### config.mk
export PLATFORM = asap7
export DESIGN_NAME = i2s_rx
export DESIGN_NICKNAME = d
export VERILOG_FILES = /design/src/rtl/i2s_rx_pkg.sv /design/src/rtl/i2s_rx_sync_edge.sv /design/src/rtl/i2s_rx.sv
export SDC_FILE = /design/constraint.sdc
export NUM_CORES = 1
export LEC_CHECK = 0
export BUFFER_PORTS_ARGS = -buffer_cell BUFx2_ASAP7_75t_R
export CAP_MARGIN = 20
export CORE_MARGIN = 1.2
export CORE_UTILIZATION = 55
export CORNER = TC
export CTS_BUF_LIST = BUFx16f_ASAP7_75t_R
export CTS_CLUSTER_SIZE = 28
export DETAILED_ROUTE_END_ITERATION = 7
export GPL_ROUTABILITY_DRIVEN = 0
export PLACE_DENSITY = 0.82
export SYNTH_ARGS = -nofsm -noshare
export SYNTH_HDL_FRONTEND = slang
export SYNTH_HIERARCHICAL = 1
export SYNTH_MINIMUM_KEEP_SIZE = 0
export SYNTH_SLANG_ARGS = --single-unit
### constraint.sdc
# times in ps, capacitances in fF
create_clock -name clk -period 320 [get_ports clk]
set_input_delay 16 -clock clk [delete_from_list [all_inputs] [get_ports clk]]
set_output_delay 16 -clock clk [all_outputs]
set_load 2 [all_outputs]
### src/rtl/i2s_rx_pkg.sv
// Shared constants for the I2S receive path: channel codes, synchroniser depth
// and the frame-alignment state encodings (also used by the transmit side).
package i2s_rx_pkg;

    localparam logic CH_LEFT  = 1'b0;
    localparam logic CH_RIGHT = 1'b1;

    localparam int SYNC_STAGES = 2;

    localparam logic [1:0] ST_UNSYNC = 2'd0;
    localparam logic [1:0] ST_WAIT_L = 2'd1;
    localparam logic [1:0] ST_HAVE_L = 2'd2;

endpackage

### src/rtl/i2s_rx_sync_edge.sv
// Synchroniser for an asynchronous clock-like input followed by one extra
// flop, so a rising edge can be detected cleanly in the clk domain.
module sync_edge
    import i2s_rx_pkg::*;
(
    input  logic clk,
    input  logic reset_n,
    input  logic din,
    output logic rise
);

    logic [SYNC_STAGES:0] sync_sh;

    // Shift the raw input through the synchroniser plus the edge-detect flop
    always_ff @(posedge clk or negedge reset_n) begin
        if (!reset_n) begin
            sync_sh <= '0;
        end else begin
            sync_sh <= {sync_sh[SYNC_STAGES-1:0], din};
        end
    end

    assign rise = sync_sh[SYNC_STAGES-1] & ~sync_sh[SYNC_STAGES];

endmodule

### src/rtl/i2s_rx.sv
// Philips I2S slave receiver. SCLK/LRCLK/SDATA are oversampled in the clk
// domain; each LRCLK change marks the LSB slot of the current word (1-bit
// I2S delay). Left and right words are paired and presented together with a
// one-cycle strobe once the receiver has aligned to a frame boundary.
module i2s_rx
    import i2s_rx_pkg::*;
#(
    parameter int WIDTH          = 16,
    parameter int TIMEOUT_CYCLES = 4096
) (
    input  logic             clk,
    input  logic             reset_n,
    input  logic             i2s_sclk,
    input  logic             i2s_lrclk,
    input  logic             i2s_sdata,
    output logic [WIDTH-1:0] left_chan,
    output logic [WIDTH-1:0] right_chan,
    output logic             sample_stb,
    output logic             locked,
    output logic             short_err
);

    localparam int CNT_W = $clog2(WIDTH + 1);
    localparam int TO_W  = $clog2(TIMEOUT_CYCLES + 1);
    localparam logic [CNT_W-1:0] CNT_FULL = CNT_W'(WIDTH);
    localparam logic [TO_W-1:0]  TO_MAX   = TO_W'(TIMEOUT_CYCLES);

    // Left-justify a word that may have arrived with fewer than WIDTH bits
    function automatic logic [WIDTH-1:0] msb_align(input logic [WIDTH-1:0] w,
                                                   input logic [CNT_W-1:0] n);
        msb_align = w << (WIDTH - int'(n));
    endfunction

    logic                   sclk_rise;
    logic [SYNC_STAGES-1:0] lr_sync;
    logic [SYNC_STAGES-1:0] sd_sync;
    logic                   lr_s2;
    logic                   sd_s2;

    logic [WIDTH-1:0] shreg;
    logic [CNT_W-1:0] bitcnt;
    logic             chan;
    logic [1:0]       state;
    logic [TO_W-1:0]  to_cnt;
    logic [WIDTH-1:0] left_hold;

    logic [WIDTH-1:0] shreg_nxt;
    logic [CNT_W-1:0] cnt_nxt;
    logic [WIDTH-1:0] word;
    logic             short_word;
    logic             word_end;
    logic             timeout;

    sync_edge u_sclk_sync (
        .clk     (clk),
        .reset_n (reset_n),
        .din     (i2s_sclk),
        .rise    (sclk_rise)
    );

    // Word select and data follow the same depth as SCLK so they line up with the edge
    always_ff @(posedge clk or negedge reset_n) begin
        if (!reset_n) begin
            lr_sync <= '0;
            sd_sync <= '0;
        end else begin
            lr_sync <= {lr_sync[SYNC_STAGES-2:0], i2s_lrclk};
            sd_sync <= {sd_sync[SYNC_STAGES-2:0], i2s_sdata};
        end
    end

    assign lr_s2 = lr_sync[SYNC_STAGES-1];
    assign sd_s2 = sd_sync[SYNC_STAGES-1];

    // Next shift state including the bit on this edge; surplus bits are dropped
    always_comb begin
        shreg_nxt = shreg;
        cnt_nxt   = bitcnt;
        if (bitcnt < CNT_FULL) begin
            shreg_nxt = {shreg[WIDTH-2:0], sd_s2};
            cnt_nxt   = bitcnt + 1'b1;
        end
        word       = msb_align(shreg_nxt, cnt_nxt);
        short_word = (cnt_nxt < CNT_FULL);
        word_end   = sclk_rise && (lr_s2 != chan);
        timeout    = (to_cnt == TO_MAX);
    end

    // Deserialiser, frame alignment, SCLK watchdog and output registers
    always_ff @(posedge clk or negedge reset_n) begin
        if (!reset_n) begin
            shreg      <= '0;
            bitcnt     <= '0;
            chan       <= CH_LEFT;
            state      <= ST_UNSYNC;
            to_cnt     <= '0;
            left_hold  <= '0;
            left_chan  <= '0;
            right_chan <= '0;
            sample_stb <= 1'b0;
            locked     <= 1'b0;
            short_err  <= 1'b0;
        end else begin
            sample_stb <= 1'b0;
            short_err  <= 1'b0;

            if (sclk_rise) begin
                to_cnt <= '0;
            end else if (!timeout) begin
                to_cnt <= to_cnt + 1'b1;
            end

            // A stalled bit clock overrides any word completing in the same cycle
            if (timeout) begin
                locked <= 1'b0;
                state  <= ST_UNSYNC;
                shreg  <= '0;
                bitcnt <= '0;
            end else if (sclk_rise) begin
                if (word_end) begin
                    shreg  <= '0;
                    bitcnt <= '0;
                    chan   <= lr_s2;
                    if (state != ST_UNSYNC) begin
                        short_err <= short_word;
                    end
                    case (state)
                        ST_UNSYNC: state <= ST_WAIT_L;
                        ST_WAIT_L: begin
                            if (chan == CH_LEFT) begin
                                left_hold <= word;
                                state     <= ST_HAVE_L;
                            end
                        end
                        ST_HAVE_L: begin
                            if (chan == CH_RIGHT) begin
                                left_chan  <= left_hold;
                                right_chan <= word;
                                sample_stb <= 1'b1;
                                locked     <= 1'b1;
                                state      <= ST_WAIT_L;
                            end else begin
                                left_hold <= word;
                            end
                        end
                        default: state <= ST_UNSYNC;
                    endcase
                end else begin
                    shreg  <= shreg_nxt;
                    bitcnt <= cnt_nxt;
                end
            end
        end
    end

endmodule

==> impl_metrics.ini, run 1 <==
[status]
run_status = complete, no violations

[timing]
setup_violations = 0
timing.hold.ws_ps = 2.522
period_share = 0.9876
fin_worst_skew_ps = 3.969
slew_headroom = 0.6005
tightestPinTransition_ps = 127.8
period_minus_slack_ps = 316.0
slew_violations = 0
max_freq_mhz = 3164
hold_violations = 0
rsz0062_at_grt = yes

[logic_synthesis]
async_reset_ff_frac = 1.000
synth_top_cell_by_area = DFFASRHQNx1
synth_area_um2 = 79.80
synth_area_leaders = DFFASRHQNx1 (45%), AND2x2 (4.6%), AO21x1 (4.4%)
netlist.area_leader.share = 0.4513
synthCells = 543
yosysWarnings = 33
yosysUniqueCellTypes = 44
ys_seq_area_frac = 0.4513
synth-main-ff-cell = DFFASRHQNx1
avgSynthCellArea_um2 = 0.1470
synth-seq-cells = 95

[power_and_ir_drop]
ir_drop_mv = 4.236
p_leak_uw = 0.07378
power_density_nw_per_um2 = 14310

[final_layout]
syn_to_final_growth_pct = 19.99
fillers = 675
layout-drive-gt1-share = 0.3161
layout_common_cells = DFFASRHQNx1 (95), TIEHIx1 (95), INVx1 (62)
diodes = 0
finalInstanceArea_um2 = 95.75
final_nets = 715

[clock_network]
clk_pin_slew_worst_paths_ps = 13
clkSinkCount = 95
cts_buffers = 9
htreeDepth = 3
clock_latency_ps = 49
clockRootBuffer = BUFx16f
cts_max_path_buffers = 2
cts_tree = built

[drt]
ant_nets = 0
drc = 0
wl_per_cell_um = 1.980
drt_first_pass_iters = 4
totalWireLength_mm = 1.590
drt-initial-drc-count = 177
via_per_inst = 7.357
vias = 5908

[floorplanning]
die_h_um = 14.45
core_um2 = 142.4
die-area_um2 = 208.7
num_io_pins = 40
initial_core_util = 0.5603
die_x_um = 14.45
rows = 44

[placed_design]
port_buffers = 39
place_hpwl_mm = 1.186
placed_area_um2 = 91.45

[hold_path]
holdPathEnd = sd_sync[0]$_DFF_PN0_
hold_start = i2s_sdata
hp-class = in -> reg
holdPathStages = 3

[worst_setup_path]
r2r-start = bitcnt[1]$_DFFE_PN0P_
arrival_ps = 345
start_kind = register
critical_path_required_ps = 349
rrSetupSlack_ps = 4
r2r-end = right_chan[9]$_DFFE_PN0P_
end_kind = register
worstSetupPathType = reg -> reg
ff2ff_path_depth = 7
path_max_fanout = 5

[global_route]
grt_start_max_net_pins = 57
grt_pass1_vias = 5249
grt_use_total = 0.09474
grt_overflow = 0
grt_pass1_wl_mm = 2.612

[job]
cap_violations = 0
[where the power goes]
group	total, uW	internal (uW)	switching (uW)
registers	438	377	60.6
logic	590	284	305
clock network	342	201	142
total	1370	862	508
[layout make-up]
cell class                 count  area (um^2)  share of cell area
sequential                    95        36.01              0.3761
timing repair buffer          99        8.558             0.08939
inverter                      65        2.931             0.03061
multi-input combinational    345        38.14              0.3984
clock inverter                 7       0.4957            0.005177
tie                           95        4.155             0.04340
tap                           88        2.566             0.02680
clock buffer                   9        2.887             0.03015
[through the flow]
| step | setup TNS [ps] | setup WS (ps) | std cells | power, uW | util |
|---|---|---|---|---|---|
| floorplan | -13.33 | -5.385 | 636 | 885.3 | - |
| global placement | 0 | 12.52 | 778 | 1014 | 0.6421 |
| detailed placement | 0 | 7.670 | 778 | 1022 | 0.6421 |
| CTS | 0 | 5.366 | 803 | 1366 | 0.6705 |
| global route | -6.752 | -2.050 | 803 | 1413 | 0.6723 |
| finish | 0 | 3.974 | 803 | 1370 | 0.6723 |
[timing repair]
item                                    4_1_cts  5_1_grt
hold endpoints to repair                     42        0
gates resized for setup                       0        5
setup buffers                                 0        0
hold buffers                                  9        0
endpoints found under the setup margin        0        9
[cells by family (layout without fill, tap and decap cells)]
kind of cell / count (synthesis) / in the layout / share of synthesized area
AND/OR/NAND/NOR: 170 / 170 / 0.2019
AO/OA/AOI/OAI: 163 / 163 / 0.2487
buffers and inverters: 101 / 180 / 0.07272
flip-flops: 95 / 95 / 0.4513
XOR/XNOR: 12 / 12 / 0.02430
other: 2 / 95 / 0.001096
[metal layers]
layer	up-vias	wire, um	GRT usage
M4	40	159	0.02274
M2	3302	564	0.2184
M7	-	1	0
M6	2	0	0
M3	417	833	0.1992
M5	2	30	0.02079
M1	2145	-	-
[state kept, by name (all words and copies together), names as in the netlist]
name and count:
right_chan 16, short_err 1, locked 1, bitcnt 5, state 2, shreg 16, lr_sync 2, left_chan 16
sd_sync 2, chan 1, to_cnt 13, u_sclk_sync/sync_sh 3, left_hold 16, sample_stb 1
[synthesized netlist by cell type, types with 3 or more instances]
master,number
AO221x1,4
AO32x1,13
AND2x2,42
XOR2x2,5
AND3x1,26
NAND2x1,31
AOI211x1,6
OR2x2,3
BUFx2,26
OAI22x1,22
OA21x2,32
AOI21x1,9
AO211x2,3
OAI21x1,10
AO22x1,5
AND5x1,3
NOR3x1,3
OR4x1,13
INVx1,62
BUFx3,7
OR3x1,16
DFFASRHQNx1,95
AND4x1,12
AOI22x1,4
XNOR2x2,6
NOR2x1,13
OA211x2,5
AOI221x1,6
AO21x1,40
[worst max-delay path by stage]
| stage | from | end | slack (ps) | depth (start not counted) |
|---|---|---|---|---|
| 2_1_floorplan | to_cnt[0]$_DFFE_PN0P_ | to_cnt[12]$_DFFE_PN0P_ | -5 | 6 |
| 3_3_place_gp | bitcnt[0]$_DFFE_PN0P_ | left_hold[11]$_DFFE_PN0P_ | 13 | 7 |
| 3_5_place_dp | bitcnt[1]$_DFFE_PN0P_ | right_chan[11]$_DFFE_PN0P_ | 8 | 7 |
| 4_1_cts | bitcnt[1]$_DFFE_PN0P_ | right_chan[11]$_DFFE_PN0P_ | 5 | 7 |
| 5_1_grt | bitcnt[1]$_DFFE_PN0P_ | right_chan[11]$_DFFE_PN0P_ | -2 | 7 |
| 6_report | bitcnt[1]$_DFFE_PN0P_ | right_chan[9]$_DFFE_PN0P_ | 4 | 7 |
[worst max-delay path, stage by stage, from the launching register on]
cell and delay (ps):
DFFASRHQNx1 76, NAND2x1 26, OR4x1 56, NAND2x1 29, BUFx3 28, AND4x1 33
OR4x1 23, OA21x2 23
Note: power is estimated with default switching activity, not from simulation.
==> run 2: changes to the inputs <==
SETUP_SLACK_MARGIN = 50.0   (was not set)
==> impl_metrics.ini, run 2 (synthesis results as in run 1) <==
[final_layout]
finalInstanceArea_um2 = 104.4
final_nets = 769
layout_common_cells = DFFASRHQNx1 (95), TIEHIx1 (95), BUFx3 (74)
diodes = 0
syn_to_final_growth_pct = 30.82
layout-drive-gt1-share = 0.4018
fin_cells = 857
fillers = 591

[status]
run_status = finished with violations
violations = negative hold slack

[floorplanning]
initial_core_util = 0.5603
die_h_um = 14.45
die-area_um2 = 208.7
rows = 44
die_x_um = 14.45
num_io_pins = 40
core_um2 = 142.4

[worst_setup_path]
crit_buf_inv = 2
arrival_ps = 340
end_kind = register
crit_slowest_cell = DFFASRHQNx1
crit_family = compound AO/OA/AOI/OAI gates
path_cells = BUFx6f > BUFx4 > AND2x2 > AO221x1 > OR4x1 > OAI21x1 > AO221x1
start_kind = register
critical_path_required_ps = 351
path_max_fanout = 9
crit_top_cell = AO221x1
max_stage_delay_ps = 72
worstSetupPathType = reg -> reg

[placed_design]
port_buffers = 39
place_hpwl_mm = 1.178
placed_area_um2 = 91.34
dpl.cell_count = 769

[timing]
period_minus_slack_ps = 309.2
hold_violations = 2
timing.hold.ws_ps = -1.206
setup_violations = 0
rsz0062_at_grt = yes
max_freq_mhz = 3234
tns_ps = 0
fin_worst_skew_ps = 4.090
tightestPinTransition_ps = 203.3
slew_headroom = 0.3648
period_share = 0.9662
slew_violations = 0

[power_and_ir_drop]
power_density_nw_per_um2 = 14150
ir_drop_mv = 4.579
total_power_uw = 1477
p_leak_uw = 0.09049

[clock_network]
cts_tree = built
cts_buffers = 9
clockRootBuffer = BUFx16f
clk_pin_slew_worst_paths_ps = 13
htreeDepth = 3
clkSinkCount = 95
cts_max_path_buffers = 2
clock_latency_ps = 49

[drt]
totalWireLength_mm = 1.765
vias = 6246
drt-initial-drc-count = 118
drc = 0
ant_nets = 0
drt_first_pass_iters = 4
wl_per_cell_um = 2.060
via_per_inst = 7.288

[global_route]
use_m3 = 0.2232
grt_overflow = 0
grt_use_m4 = 0.01973
grt_use_total = 0.1019
top_usage_layer = M2
use_m2 = 0.2272
grt_pass1_vias = 5539
grt_pass1_wl_mm = 2.784
grt_start_max_net_pins = 59

[hold_path]
hp-class = in -> async

[job]
cap_violations = 0
==> run 2: changes by cell type in the layout (fill, tap and decap cells not counted), moves of 9 or more <==
cell and delta:
NAND2x2 +14, AND2x4 +9, NAND2x1 -14, BUFx6f +14, AND2x2 -9, BUFx3 +30
==> run 2: cell type report <==
cell class	count	area, um^2	area share
Timing Repair Buffer	150	14.46	0.1385
Clock inverter	7	0.8311	0.007961
Inverter	65	3.018	0.02891
Timing Repair inverter	1	0.05832	0.0005587
Tie cell	95	4.155	0.03980
Multi-Input combinational cell	347	40.40	0.3870
Clock buffer	9	2.887	0.02765
Tap cell	88	2.566	0.02458
Sequential cell	95	36.01	0.3450
==> run 2: stage by stage <==
step | utilization | worst slack [ps]
global placement | 0.6414 | 9.880
detailed placement | 0.6414 | 5.638
CTS | 0.7155 | 16.54
global route | 0.7330 | 4.342
finish | 0.7330 | 10.81
floorplan | - | -4.357
==> run 2: worst paths after layout <==
check | start | to | slack (ps) | depth (start not counted)
max in group asynchronous | reset_n | left_hold[15]$_DFFE_PN0P_ | 215 | 3
min in group clk | i2s_sdata | sd_sync[0]$_DFF_PN0_ | 2 | 3
setup reg to reg | bitcnt[4]$_DFFE_PN0P_ | left_hold[8]$_DFFE_PN0P_ | 11 | 7
hold reg to reg | sd_sync[0]$_DFF_PN0_ | sd_sync[1]$_DFF_PN0_ | 48 | 1
hold / removal | reset_n | locked$_DFFE_PN0P_ | -1 | 2
setup / recovery | bitcnt[4]$_DFFE_PN0P_ | left_hold[8]$_DFFE_PN0P_ | 11 | 7
==> run 2: power by group <==
| part | switching, uW | leakage (uW) | internal [uW] |
|---|---|---|---|
| clock network | 149 | 0.00532 | 204 |
| registers | 56.6 | 0.0146 | 377 |
| logic | 345 | 0.0706 | 346 |
| total | 550 | 0.0905 | 927 |
==> run 2: what timing repair did <==
item / in CTS / in global routing
endpoints found under the hold margin: 23 / 0
gates cloned: 6 / 1
endpoints found under the setup margin: 64 / 60
pin swaps: 42 / 14
setup buffers: 43 / 15
gates resized for setup: 40 / 17
hold buffers: 7 / 0
==> run 2: per-layer routing <==
layer  share of wire  wire (um)
M4              0.10        177
M3              0.54        955
M7                 0          0
M2              0.34        598
M6                 0          0
M5             0.019         34
==> run 3: changes to the inputs <==
--- a/config.mk
+++ b/config.mk
@@ -17,2 +17,3 @@
 export PLACE_DENSITY = 0.82
+export RECOVER_POWER = 50
 export SETUP_SLACK_MARGIN = 50.0
==> constraint.sdc (replaced) <==
# times in ps, capacitances in fF
create_clock -name clk -period 320 [get_ports clk]
set_input_delay 64 -clock clk [delete_from_list [all_inputs] [get_ports clk]]
set_output_delay 64 -clock clk [all_outputs]
set_load 2 [all_outputs]
==> impl_metrics.ini, run 3 (synthesis results as in run 1) <==
[placed_design]
port_buffers = 39
placed_area_um2 = 91.43
place_hpwl_mm = 1.169

[global_route]
grt_pass1_wl_mm = 2.964
grt_start_max_net_pins = 57
grt_pass1_vias = 5875
grt_overflow = 0
grt_use_total = 0.1087

[power_and_ir_drop]
ir_drop_mv = 4.945
total_power_uw = 1476
power_density_nw_per_um2 = 13980
p_leak_uw = 0.09521

[clock_network]
cts_tree = built
clock_latency_ps = 49
cts_max_path_buffers = 2
htreeDepth = 3
clkSinkCount = 95
cts_hold_buf = 0
clockRootBuffer = BUFx16f
clk_pin_slew_worst_paths_ps = 12
cts_buffers = 9

[floorplanning]
num_io_pins = 40
die-area_um2 = 208.7
die_h_um = 14.45
core_um2 = 142.4
initial_core_util = 0.5603
die_x_um = 14.45
rows = 44

[final_layout]
fillers = 564
layout-drive-gt1-share = 0.4003
layout_common_cells = DFFASRHQNx1 (95), TIEHIx1 (95), BUFx3 (72)
syn_to_final_growth_pct = 32.34
diodes = 0
finalInstanceArea_um2 = 105.6
final_nets = 777

[drt]
drt-initial-drc-count = 129
drt_first_pass_iters = 4
ant_nets = 0
wl_per_cell_um = 2.183
route.m3.wl_mm = 1.015
via_per_inst = 7.551
vias = 6532
wl_m4_um = 217
wl_m2_um = 590
totalWireLength_mm = 1.888
drc = 0

[worst_setup_path]
crit_slowest_cell = DFFASRHQNx1
crit_family = buffers and inverters
start_kind = register
arrival_ps = 329
crit_buf_inv = 5
end_kind = register
path_cells = BUFx6f > BUFx12f > BUFx12f > BUFx6f > AOI21x1 > BUFx6f > OR4x1 > AO22x2 > AOI211x1
path_max_fanout = 7
worstSetupPathType = reg -> reg
critical_path_required_ps = 346
max_stage_delay_ps = 64
crit_top_cell = BUFx6f

[timing]
slew_violations = 0
period_share = 0.9470
rsz0062_at_grt = yes
tightestPinTransition_ps = 248.0
hold_violations = 0
slew_headroom = 0.2251
setup_violations = 0
max_freq_mhz = 3300
period_minus_slack_ps = 303.1
fin_worst_skew_ps = 4.349
timing.hold.ws_ps = 17.74
tns_ps = 0

[status]
run_status = complete, no violations

[job]
cap_violations = 0

[hold_path]
hp-class = in -> reg
run 3: cell count changes in the layout (fill, tap and decap cells not counted), moves of 2 or more:
cell	delta
AND2x4	+2
AND3x1	+2
AND3x4	-2
BUFx2	-3
BUFx3	-2
BUFx4f	+2
BUFx6f	+10
INVx2	-2
INVx4	+4
NAND2x1	+6
NAND2x2	-6
run 3: per-layer routing:
metal | up-vias | share of wire | global-route usage
M2 | 3581 | 0.31 | 0.2349
M1 | 2271 | - | -
M7 | - | 0 | 0
M3 | 608 | 0.54 | 0.2376
M6 | 0 | 0 | 0
M4 | 72 | 0.11 | 0.02180
M5 | 0 | 0.034 | 0.03335
run 3: final cells by class:
cell class,instances,area (um^2),share of cell area
sequential,95,36.01,0.3410
inverter,65,3.106,0.02941
timing repair buffer,157,15.92,0.1508
tap,88,2.566,0.02430
clock buffer,9,2.887,0.02734
timing repair inverter,2,0.1458,0.001381
tie,95,4.155,0.03935
clock inverter,7,0.7873,0.007455
multi-input combinational,347,40.02,0.3790
run 3: what timing repair did:
| action | CTS | global route |
|---|---|---|
| gates resized for setup | 51 | 23 |
| setup buffers | 57 | 13 |
| setup endpoints to repair | 68 | 64 |
| hold endpoints to repair | 0 | 0 |
| pin swaps | 55 | 31 |
| cloned | 7 | 2 |
run 3: path summary, 6_finish.rpt:
path	startpoint	end	slack, ps	cells past startpoint
max in group asynchronous	reset_n	shreg[10]$_DFFE_PN0P_	94	2
max reg2reg	bitcnt[4]$_DFFE_PN0P_	left_hold[11]$_DFFE_PN0P_	17	9
min	i2s_lrclk	lr_sync[0]$_DFF_PN0_	18	1
min in group asynchronous	reset_n	left_chan[0]$_DFFE_PN0P_	41	1
min reg2reg	sd_sync[0]$_DFF_PN0_	sd_sync[1]$_DFF_PN0_	47	1
max	bitcnt[4]$_DFFE_PN0P_	left_hold[11]$_DFFE_PN0P_	17	9
run 3: worst reg2reg max path: cells and delay by family (launching register included):
kind                   cells  stage delay [ps]
and+or+nand+nor            1               44
buffers and inverters      5              109
DFF                        1               64
AOI/OAI and AO/OA          3               64
run 3: power by group:
group | internal [uW] | switching, uW | total (uW)
Clock | 203 | 147 | 350
Combinational | 344 | 350 | 695
Sequential | 377 | 55.1 | 432
Total | 924 | 552 | 1480
run 3: stage by stage:
stage / instances / utilization / setup slack [ps]
4_1_cts: 850 / 0.7256 / 22.49
5_1_grt: 865 / 0.7415 / 12.30
3_5_place_dp: 770 / 0.6420 / 10.91
6_report: 865 / 0.7415 / 16.95
3_3_place_gp: 770 / 0.6420 / 13.68
2_1_floorplan: 636 / - / -4.357
